**config.mk**
```make
export PLATFORM = ihp-sg13g2
export DESIGN_NAME = spi_target
export DESIGN_NICKNAME = d
export VERILOG_FILES = /design/src/rtl/alpharetz_spi_pkg.sv /design/src/rtl/spi_input_sync.sv /design/src/rtl/spi_target.sv
export SDC_FILE = /design/constraint.sdc
export NUM_CORES = 1
export LEC_CHECK = 0
export BUFFER_PORTS_ARGS = -buffer_cell sg13g2_buf_2
export CAP_MARGIN = 15
export CORE_MARGIN = 25
export CORE_UTILIZATION = 50
export CTS_BUF_LIST = sg13g2_buf_16
export CTS_CLUSTER_DIAMETER = 150
export DETAILED_ROUTE_END_ITERATION = 16
export PLACE_DENSITY = 0.79
export SLEW_MARGIN = 20
export SYNTH_ARGS = -nofsm -noshare
export SYNTH_HDL_FRONTEND = slang
export SYNTH_SLANG_ARGS = --single-unit
export TNS_END_PERCENT = 100
```
**constraint.sdc**
```tcl
create_clock -name clk_in -period 2.57 [get_ports clk_in]
set_input_delay 0.257 -clock clk_in [delete_from_list [all_inputs] [get_ports clk_in]]
set_output_delay 0.257 -clock clk_in [all_outputs]
set_load 0.03 [all_outputs]
```
**src/rtl/alpharetz_spi_pkg.sv**
```systemverilog
// Shared types and default parameters for the Alpharetz SPI blocks.
package alpharetz_spi_pkg;

  localparam int unsigned SpiDataWidth  = 8;
  localparam int unsigned SpiSyncStages = 2;

  typedef enum logic [0:0] {
    StIdle,
    StActive
  } spi_target_state_e;

  typedef struct packed {
    logic cpol;
    logic cpha;
  } spi_mode_t;

endpackage

```
**src/rtl/spi_input_sync.sv**
```systemverilog
// N-stage flop synchronizer for an asynchronous pin, with a selectable reset value.
module spi_input_sync #(
  parameter int unsigned STAGES    = 2,
  parameter logic        RESET_VAL = 1'b0
) (
  input  logic clk_in,
  input  logic sync_rst,
  input  logic d,
  output logic q
);

  logic [STAGES-1:0] sync_q;

  always_ff @(posedge clk_in) begin
    if (sync_rst) begin
      sync_q <= {STAGES{RESET_VAL}};
    end else begin
      sync_q <= {sync_q[STAGES-2:0], d};
    end
  end

  assign q = sync_q[STAGES-1];

endmodule

```
**src/rtl/spi_target.sv**
```systemverilog
// SPI target endpoint: oversamples the SPI pins in the clk_in domain, recovers bits for any
// CPOL/CPHA mode and exchanges words through a receive pulse and a valid/ready transmit port.
module spi_target
  import alpharetz_spi_pkg::*;
#(
  parameter int unsigned DATA_WIDTH  = SpiDataWidth,
  parameter int unsigned SYNC_STAGES = SpiSyncStages
) (
  input  logic                  clk_in,
  input  logic                  sync_rst,
  input  logic                  cpol,
  input  logic                  cpha,
  input  logic                  sclk,
  input  logic                  cs_n,
  input  logic                  mosi,
  output logic                  miso,
  output logic                  miso_oe,
  input  logic [DATA_WIDTH-1:0] tx_data,
  input  logic                  tx_valid,
  output logic                  tx_ready,
  output logic [DATA_WIDTH-1:0] rx_data,
  output logic                  rx_valid,
  output logic                  tx_underrun,
  output logic                  busy
);

  localparam int unsigned         CntWidth = $clog2(DATA_WIDTH);
  localparam logic [CntWidth-1:0] LastBit  = CntWidth'(DATA_WIDTH - 1);

  logic cs_sync, sclk_sync, mosi_sync;

  spi_input_sync #(.STAGES(SYNC_STAGES), .RESET_VAL(1'b1)) u_sync_cs (
    .clk_in   (clk_in),
    .sync_rst (sync_rst),
    .d        (cs_n),
    .q        (cs_sync)
  );

  spi_input_sync #(.STAGES(SYNC_STAGES), .RESET_VAL(1'b0)) u_sync_sclk (
    .clk_in   (clk_in),
    .sync_rst (sync_rst),
    .d        (sclk),
    .q        (sclk_sync)
  );

  spi_input_sync #(.STAGES(SYNC_STAGES), .RESET_VAL(1'b0)) u_sync_mosi (
    .clk_in   (clk_in),
    .sync_rst (sync_rst),
    .d        (mosi),
    .q        (mosi_sync)
  );

  spi_target_state_e     state_q, state_d;
  spi_mode_t             mode_q, mode_d;
  logic [CntWidth-1:0]   cnt_q, cnt_d;
  logic [DATA_WIDTH-1:0] rx_shift_q, rx_shift_d;
  logic [DATA_WIDTH-1:0] rx_data_q, rx_data_d;
  logic [DATA_WIDTH-1:0] tx_shift_q, tx_shift_d;
  logic [DATA_WIDTH-1:0] hold_q, hold_d;
  logic [SYNC_STAGES-1:0] flush_q;
  logic sclk_q;
  logic armed_q, armed_d;
  logic pend_q, pend_d;
  logic tx_ready_q, tx_ready_d;
  logic rx_valid_q, rx_valid_d;
  logic underrun_q, underrun_d;
  logic miso_q, miso_d;
  logic oe_q, oe_d;
  logic busy_q, busy_d;

  logic rise, fall, lead, trail, sample_edge, shift_edge, load, hs;

  assign rise        = sclk_sync & ~sclk_q;
  assign fall        = ~sclk_sync & sclk_q;
  assign lead        = mode_q.cpol ? fall : rise;
  assign trail       = mode_q.cpol ? rise : fall;
  assign sample_edge = mode_q.cpha ? trail : lead;
  assign shift_edge  = mode_q.cpha ? lead : trail;
  assign hs          = tx_valid & tx_ready_q;

  always_comb begin
    state_d    = state_q;
    mode_d     = mode_q;
    cnt_d      = cnt_q;
    rx_shift_d = rx_shift_q;
    rx_data_d  = rx_data_q;
    tx_shift_d = tx_shift_q;
    hold_d     = hold_q;
    pend_d     = pend_q;
    tx_ready_d = tx_ready_q;
    rx_valid_d = 1'b0;
    underrun_d = 1'b0;
    load       = 1'b0;
    // Arm only once the synchronizer holds real samples of a deselected cs_n, so a reset
    // taken mid-frame cannot re-enter the frame that is still in progress.
    armed_d    = armed_q | (flush_q[SYNC_STAGES-1] & cs_sync);

    unique case (state_q)
      StIdle: begin
        if (armed_q && !cs_sync) begin
          state_d     = StActive;
          mode_d.cpol = cpol;
          mode_d.cpha = cpha;
          cnt_d       = '0;
          pend_d      = 1'b0;
          tx_shift_d  = '0;
          load        = ~cpha;
        end
      end
      StActive: begin
        if (cs_sync) begin
          state_d = StIdle;
        end else begin
          if (sample_edge) begin
            rx_shift_d = {rx_shift_q[DATA_WIDTH-2:0], mosi_sync};
            if (cnt_q == LastBit) begin
              cnt_d      = '0;
              rx_data_d  = rx_shift_d;
              rx_valid_d = 1'b1;
              pend_d     = ~mode_q.cpha;
            end else begin
              cnt_d = cnt_q + 1'b1;
            end
          end
          if (shift_edge) begin
            if (mode_q.cpha ? (cnt_q == '0) : pend_q) begin
              load   = 1'b1;
              pend_d = 1'b0;
            end else begin
              tx_shift_d = {tx_shift_q[DATA_WIDTH-2:0], 1'b0};
            end
          end
        end
      end
      default: state_d = StIdle;
    endcase

    // A load from an empty holding register sends zeros and flags the underrun.
    if (load) begin
      tx_shift_d = tx_ready_q ? '0 : hold_q;
      underrun_d = tx_ready_q;
      tx_ready_d = 1'b1;
    end
    if (hs) begin
      hold_d     = tx_data;
      tx_ready_d = 1'b0;
    end

    busy_d = (state_d == StActive);
    oe_d   = busy_d;
    miso_d = busy_d ? tx_shift_d[DATA_WIDTH-1] : 1'b0;
  end

  always_ff @(posedge clk_in) begin
    if (sync_rst) begin
      state_q    <= StIdle;
      mode_q     <= '0;
      cnt_q      <= '0;
      rx_shift_q <= '0;
      rx_data_q  <= '0;
      tx_shift_q <= '0;
      hold_q     <= '0;
      flush_q    <= '0;
      sclk_q     <= 1'b0;
      armed_q    <= 1'b0;
      pend_q     <= 1'b0;
      tx_ready_q <= 1'b1;
      rx_valid_q <= 1'b0;
      underrun_q <= 1'b0;
      miso_q     <= 1'b0;
      oe_q       <= 1'b0;
      busy_q     <= 1'b0;
    end else begin
      state_q    <= state_d;
      mode_q     <= mode_d;
      cnt_q      <= cnt_d;
      rx_shift_q <= rx_shift_d;
      rx_data_q  <= rx_data_d;
      tx_shift_q <= tx_shift_d;
      hold_q     <= hold_d;
      flush_q    <= {flush_q[SYNC_STAGES-2:0], 1'b1};
      sclk_q     <= sclk_sync;
      armed_q    <= armed_d;
      pend_q     <= pend_d;
      tx_ready_q <= tx_ready_d;
      rx_valid_q <= rx_valid_d;
      underrun_q <= underrun_d;
      miso_q     <= miso_d;
      oe_q       <= oe_d;
      busy_q     <= busy_d;
    end
  end

  assign miso        = miso_q;
  assign miso_oe     = oe_q;
  assign tx_ready    = tx_ready_q;
  assign rx_data     = rx_data_q;
  assign rx_valid    = rx_valid_q;
  assign tx_underrun = underrun_q;
  assign busy        = busy_q;

endmodule

```
==> results of run 1 <==
## logic make-up after synthesis
family | share of synthesized area
flip-flops | 0.5752
XOR/XNOR | 0.003277
AO/OA/AOI/OAI | 0.1536
multiplexers | 0.02171
AND/OR/NAND/NOR | 0.1983
buffers and inverters | 0.04629
other | 0.001639
## cell usage after synthesis, types with 5 or more instances
| library cell | count | area, µm² |
|---|---|---|
| nor2b_1 | 11 | 99.79 |
| a221oi_1 | 6 | 87.09 |
| dfrbpq_1 | 52 | 2547 |
| a21oi_1 | 39 | 353.8 |
| nor2_1 | 9 | 65.32 |
| nand2b_1 | 12 | 108.9 |
| buf_1 | 7 | 50.80 |
| o21ai_1 | 17 | 154.2 |
| buf_4 | 5 | 72.58 |
| nand2_1 | 46 | 333.8 |
| inv_1 | 15 | 81.65 |
## registers in the layout, summed over array words and instances, names as in the netlist, 3 cells and up
| signal | cells |
|---|---|
| cnt_q | 3 |
| rx_data | 8 |
| rx_shift_q | 7 |
| hold_q | 8 |
| tx_shift_q | 8 |
## stage by stage
step,hold slack (ns),util,instances,instance area [µm²]
2_1_floorplan,0.2464,-,307,4799
3_3_place_gp,0.2487,0.5927,337,5033
3_5_place_dp,0.2498,0.5927,337,5033
4_1_cts,0.2311,0.6434,350,5463
5_1_grt,0.2282,0.6434,350,5463
6_report,0.2442,0.6434,350,5463
## layout make-up
| type | count | area [µm²] |
|---|---|---|
| Tie cell | 52 | 377.4 |
| Timing Repair Buffer | 42 | 357.4 |
| Sequential cell | 52 | 2547 |
| Clock inverter | 4 | 21.77 |
| Clock buffer | 9 | 408.2 |
| Fill cell | 431 | 3028 |
| Inverter | 15 | 81.65 |
| Multi-Input combinational cell | 176 | 1669 |
## critical path: cells and delay by family, from the launching register on
kind / cells / cell delay, ns
mux: 1 / 0.26
xor+xnor: 1 / 0.22
compound gates: 2 / 0.24
simple gates: 1 / 0.14
flops: 1 / 0.22
buf+inv: 1 / 0.20
## metal layers
metal,routed length [µm],up-vias,GRT usage
Metal3,2963,28,0.07446
Metal4,152,0,0
Metal1,-,1042,-
Metal2,3713,757,0.1194
Metal5,0,-,0
## worst min path at each step
stage	cells after the start	to	slack, ns
floorplan	1	flush_q[1]	0.25
global placement	1	u_sync_mosi.sync_q[1]	0.25
detailed placement	1	u_sync_mosi.sync_q[1]	0.25
CTS	2	u_sync_sclk.sync_q[0]	0.23
global route	2	u_sync_sclk.sync_q[0]	0.23
finish	2	u_sync_sclk.sync_q[0]	0.24
## power groups by stage
stage | logic, µW | clock network, µW | registers (µW)
global route | 63.5 | 788 | 1120
CTS | 54.6 | 761 | 1120
detailed placement | 54.4 | 0 | 1130
floorplan | 39.4 | 0 | 1130
global placement | 53.3 | 0 | 1130
finish | 55.2 | 744 | 1120
==> out/metrics.cfg, run 1 <==
[routing]
detail_route.wl_per_cell_um = 19.51
routed_wirelength_mm = 6.829
routed_via_density = 5.220
ant_nets = 0
drt_iter0_markers = 122
dr.pass1.iters = 5
num_vias = 1827
post-route-drc-count = 0

[sta]
rsz0062_at_grt = false
setup_violations = 0
drv_fanout = 0
tns_ns = 0
max_slew_margin = 0.8826
max_freq_mhz = 703.2
maxSlewViolCount = 0
skew_ns = 0.004639
finalCriticalPeriod_ns = 1.422
fin_crit_sh = 0.5533
final_hold_viol_count = 0
tightestPinTransition_ns = 0.2944
worst_slack_ns = 1.148

[worst_setup_path]
path_cells = xor2_1 > mux2_2 > nor4_2 > buf_1 > o21ai_1 > a221oi_1
cp.arrival_ns = 1.44
cp_data_required_time_ns = 2.59
r2r_setup_slack_ns = 1.15
worstReg2RegStart = mode_q[0]
rr_endpoint = tx_shift_q[1]
start_kind = flop
critPathCapture = tx_shift_q[1]
reg2reg_depth = 6
worst-path-max-fanout = 8
crit_start = mode_q[0]
slowest_stage = mux2_2
max_stage_delay_ns = 0.26
worstSetupPathType = flop to flop
cp-end-kind = flop

[clock_network]
h-tree-depth = 3
cts_setup_buffers = 0
cts_buffers = 9
cts_tree = built
cts_resized = 0
cts_hold_buf = 0
cts_sinks = 52
clk_pin_slew_ns = 0.02
cts.path.max_buffers = 2
clk_root_buffer_cell = buf_16
clock_latency_ns = 0.16

[pwr]
pwr-share-clk = 0.388
seqPwrFrac = 0.583
ir_worst_vdd_uv = 5086
p_int_uw = 1646
p_per_area_nw_per_um2 = 351.2
sw_frac_of_total = 0.1418
p_switching_uw = 272.1
leakagePower_uw = 0.2187
power_uw = 1919
comb_power_share = 0.029

[synth]
synth_area_um2 = 4429
synth_seq_cells = 52
synth-warning-count = 1
avgSynthCellArea_um2 = 17.30
synthFlopType = dfrbpq_1
postSynthCellCount = 256
synthDistinctLibCells = 30
ys_seq_area_frac = 0.5752

[cells_and_area]
area_growth_syn_to_layout_pct = 23.35
nets = 364
drive_gt1_frac = 0.1400
antenna_cells = 0
mostFrequentLayoutCells = dfrbpq_1 (52), tiehi (52), nand2_1 (46)

[die]
tap_cells = 0
rows = 24
die_area_um2 = 20770
core_area_um2 = 8491
initial_core_util = 0.5216
die_x_um = 144.1
ioPinCount = 30
die_h_um = 144.1

[run_status]
status = finished clean

[min_path]
hold_start = sclk
hp-class = input port to flop

[grt]
grt_pass1_vias = 1882
grt_start_max_net_pins = 9
grt_pass1_wl_mm = 11.28
gr-total-overflow = 0
antenna_found_initial = 0
grt.total_usage = 0.04723

[run]
drv_cap = 0

[placement]
dp_hpwl_mm = 5.308
dp_slack_ns = 1.151
place.gp.congestion = 0.4778
port_buffers = 29

Power figures use the tool's default switching activity.
==> run 2, diff against run 1 <==
Clock period 2.57 ns to 1.4 ns, I/O delays scaled along.
==> out/metrics.cfg, run 2 (same netlist as run 1, synthesis figures left out) <==
[sta]
max_freq_mhz = 782.6
fin_crit_sh = 0.9127
rsz0062_at_grt = false
maxSlewViolCount = 0
max_slew_margin = 0.9178
setup_violations = 0
tightestPinTransition_ns = 0.2060
final_hold_viol_count = 0
skew_ns = 0.002438
tns_ns = 0
finalCriticalPeriod_ns = 1.278
drv_fanout = 0
worst_slack_ns = 0.1222

[grt]
antenna_found_initial = 0
grt_start_max_net_pins = 9
grt.total_usage = 0.04864
grt_pass1_wl_mm = 11.53
grt_pass1_vias = 1953
gr-total-overflow = 0

[routing]
detail_route.wl_per_cell_um = 19.98
drt_iter0_markers = 94
num_vias = 1948
wl_metal2_mm = 3.869
dr_wl_metal3_mm = 3.167
wl_metal4_um = 98
dr.pass1.iters = 4
routed_via_density = 5.457
post-route-drc-count = 0
ant_nets = 0
routed_wirelength_mm = 7.134

[worst_setup_path]
worstSetupPathType = flop to flop
cp-end-kind = flop
cp.arrival_ns = 1.31
crit_start = mode_q[1]
worst-path-max-fanout = 7
start_kind = flop
cp_data_required_time_ns = 1.44
worstReg2RegStart = mode_q[1]

[pwr]
sw_frac_of_total = 0.1427
p_int_uw = 3023
ir_worst_vdd_uv = 7345
comb_power_share = 0.029
p_switching_uw = 503.2
leakagePower_uw = 0.2161
p_per_area_nw_per_um2 = 638.1
pwr-share-clk = 0.388
seqPwrFrac = 0.583

[clock_network]
clock_latency_ns = 0.16
cts_hold_buf = 0
cts_sinks = 52
clk_root_buffer_cell = buf_16
cts.path.max_buffers = 2
cts_buffers = 9
cts_tree = built
h-tree-depth = 3
clk_pin_slew_ns = 0.02

[die]
initial_core_util = 0.5216
core_area_um2 = 8491
die_area_um2 = 20770
die_x_um = 144.1
tap_cells = 0
rows = 24
ioPinCount = 30
die_h_um = 144.1

[run]
drv_cap = 0

[placement]
dp_hpwl_mm = 5.484
place_inst = 341
port_buffers = 29
place.gp.congestion = 0.4780
dp_slack_ns = 0.09786

[cells_and_area]
mostFrequentLayoutCells = dfrbpq_1 (52), tiehi (52), nand2_1 (46)
area_growth_syn_to_layout_pct = 24.78
fin_cells = 357
nets = 371
antenna_cells = 0
final_util = 0.6509
drive_gt1_frac = 0.1485

[min_path]
hp-class = input port to flop
hold_start = sclk

[run_status]
status = finished clean

[run 2: repair_timing]
action / CTS / global route
setup buffers: 0 / 3
setup endpoints to repair: 0 / 3
gates resized for setup: 0 / 1
[run 2: through the flow]
step                hold WS (ns)  cell area [µm²]  total power [µW]
floorplan                 0.2301             4799              2140
global placement          0.2475             5071              2168
detailed placement        0.2516             5071              2171
CTS                       0.1141             5501              3543
global route              0.1153             5527              3624
finish                    0.1288             5527              3527
[run 2: power by group through the flow]
stage / registers (µW) / logic, µW / clock network, µW
floorplan: 2070 / 72.4 / 0
global placement: 2070 / 99.1 / 0
detailed placement: 2070 / 101 / 0
CTS: 2060 / 102 / 1390
global route: 2060 / 118 / 1450
finish: 2060 / 104 / 1370
[run 2: path summary, 6_finish.rpt]
path                           endpoint  slack, ns  depth (start not counted)
setup / recovery             rx_data[5]       0.12                          7
hold / removal    u_sync_sclk.sync_q[0]       0.13                          2
setup reg to reg             rx_data[5]       0.12                          7
hold reg to reg   u_sync_sclk.sync_q[1]       0.26                          1
[run 2: worst max-delay path: stages (launching register included)]
cell and delay [ns]:
dfrbpq_1 0.22, xor2_1 0.15, buf_1 0.12, mux2_2 0.21, nor3_2 0.13, buf_1 0.16, nand2b_1 0.10, a21oi_1 0.06
[run 2: cell type report]
cell class,count,area [µm²]
Clock buffer,9,408.2
Clock inverter,4,21.77
Fill cell,425,2965
Inverter,15,81.65
Multi-Input combinational cell,176,1669
Sequential cell,52,2547
Tie cell,52,377.4
Timing Repair Buffer,49,420.9
[run 2: layer usage]
layer,vias to the layer above,share of wire,track usage
Metal5,-,0,0
Metal3,28,0.44,0.07877
Metal1,1055,-,-
Metal4,0,0.014,0
Metal2,865,0.54,0.1203
==> run 3, diff against run 2 <==
Settings changed: CELL_PAD_IN_SITES_DETAIL_PLACEMENT set to 1, CELL_PAD_IN_SITES_GLOBAL_PLACEMENT set to 1, CORE_UTILIZATION 50 to 45, PLACE_DENSITY 0.79 to 0.86.
==> out/metrics.cfg, run 3 (same netlist as run 1, synthesis figures left out) <==
[cells_and_area]
mostFrequentLayoutCells = tiehi (52), dfrbpq_1 (50), nand2_1 (46)
seqCellArea_um2 = 2551
nets = 373
drive_gt1_frac = 0.1532
fill_cells = 616
antenna_cells = 0
multi_input_area_um2 = 1669
final_util = 0.5969
final_common_cell = tiehi
area_growth_syn_to_layout_pct = 25.32

[worst_setup_path]
crit_family = buffers and inverters
slowest_stage = mux2_2
path_cells = xor2_1 > mux2_2 > nor4_2 > buf_4 > buf_1 > o21ai_1 > a21oi_1
cp_data_required_time_ns = 1.43
worst-path-max-fanout = 8
start_kind = flop
cp-end-kind = flop
cp.arrival_ns = 1.34
worstSetupPathType = flop to flop
path_buf_inv = 2
max_stage_delay_ns = 0.24

[routing]
routed_wirelength_mm = 8.297
detail_route.wl_per_cell_um = 23.11
ant_nets = 0
post-route-drc-count = 0
num_vias = 1917
drt_iter0_markers = 94
routed_via_density = 5.340
dr.pass1.iters = 4

[grt]
grt_pass1_wl_mm = 13.54
gr-total-overflow = 0
grt_pass1_vias = 2056
antenna_found_initial = 0
grt_start_max_net_pins = 9
grt.total_usage = 0.05497

[sta]
max_slew_margin = 0.9171
rsz0062_at_grt = true
final_hold_viol_count = 0
finalCriticalPeriod_ns = 1.304
tightestPinTransition_ns = 0.2080
setup_violations = 0
max_freq_mhz = 766.8
fin_crit_sh = 0.9316
maxSlewViolCount = 0
drv_fanout = 0
skew_ns = 0.002201

[pwr]
comb_power_share = 0.031
p_int_uw = 3025
pwr-share-clk = 0.388
seqPwrFrac = 0.581
p_per_area_nw_per_um2 = 637.2
sw_frac_of_total = 0.1447
ir_worst_vdd_uv = 8093
p_switching_uw = 511.7
leakagePower_uw = 0.2261
power_uw = 3536

[placement]
port_buffers = 29
place.gp.congestion = 0.4807
dp_hpwl_mm = 6.230

[min_path]
hp-class = input port to flop

[clock_network]
clk_root_buffer_cell = buf_16
cts_sinks = 52
cts_tree = built
h-tree-depth = 3
cts.path.max_buffers = 2
clock_latency_ns = 0.16
clk_pin_slew_ns = 0.02
cts_buffers = 9

[die]
tap_cells = 0
rows = 25
ioPinCount = 30
die_x_um = 149.2
die_area_um2 = 22260
die_h_um = 149.2
core_area_um2 = 9299
initial_core_util = 0.4763

[run]
drv_cap = 0

[run_status]
status = finished clean

[run 3: final timing paths]
kind                   start                     to  slack (ns)  cells after the start
setup reg to reg   mode_q[0]          tx_shift_q[0]         0.1                      7
setup / recovery   mode_q[0]          tx_shift_q[0]         0.1                      7
hold reg to reg   flush_q[0]             flush_q[1]        0.26                      1
hold / removal          mosi  u_sync_mosi.sync_q[0]        0.14                      2
[run 3: per-stage QoR]
stage	setup TNS [ns]	cells	instance area, µm²	setup slack [ns]	hold slack (ns)
2_1_floorplan	0	307	4799	0.1299	0.2301
3_3_place_gp	0	341	5077	0.1219	0.2483
3_5_place_dp	0	341	5077	0.02252	0.2500
4_1_cts	0	355	5514	0.05155	0.1229
5_1_grt	-0.06119	359	5550	-0.03462	0.1062
6_report	0	359	5550	0.09581	0.1352
[run 3: power groups by stage]
stage	sequential, µW	combinational (µW)	clock (µW)
after floorplan	2070	72.4	0
after global placement	2070	101	0
after detailed placement	2070	104	0
after CTS	2060	106	1390
after global routing	2060	125	1450
final	2060	109	1370
[run 3: layer usage]
metal	global-route usage	wire length [µm]	share of wire	up-vias
Metal5	0	0	0	-
Metal3	0.07610	3304	0.40	21
Metal2	0.1531	4839	0.58	837
Metal4	0	154	0.019	0
Metal1	-	-	-	1059
[run 3: repair_timing]
action,4_1_cts,5_1_grt
hold endpoints to repair,0,0
hold buffers,0,0
setup buffers,1,4
pin swaps,1,6
setup endpoints to repair,5,18
resized for setup,0,4
[run 3: area by class of cell]
class / count / area share
Sequential cell: 52 / 0.4596
Multi-Input combinational cell: 176 / 0.3008
Timing Repair Buffer: 51 / 0.07944
Clock buffer: 9 / 0.07355
Tie cell: 52 / 0.06800
Inverter: 15 / 0.01471
Clock inverter: 4 / 0.003923
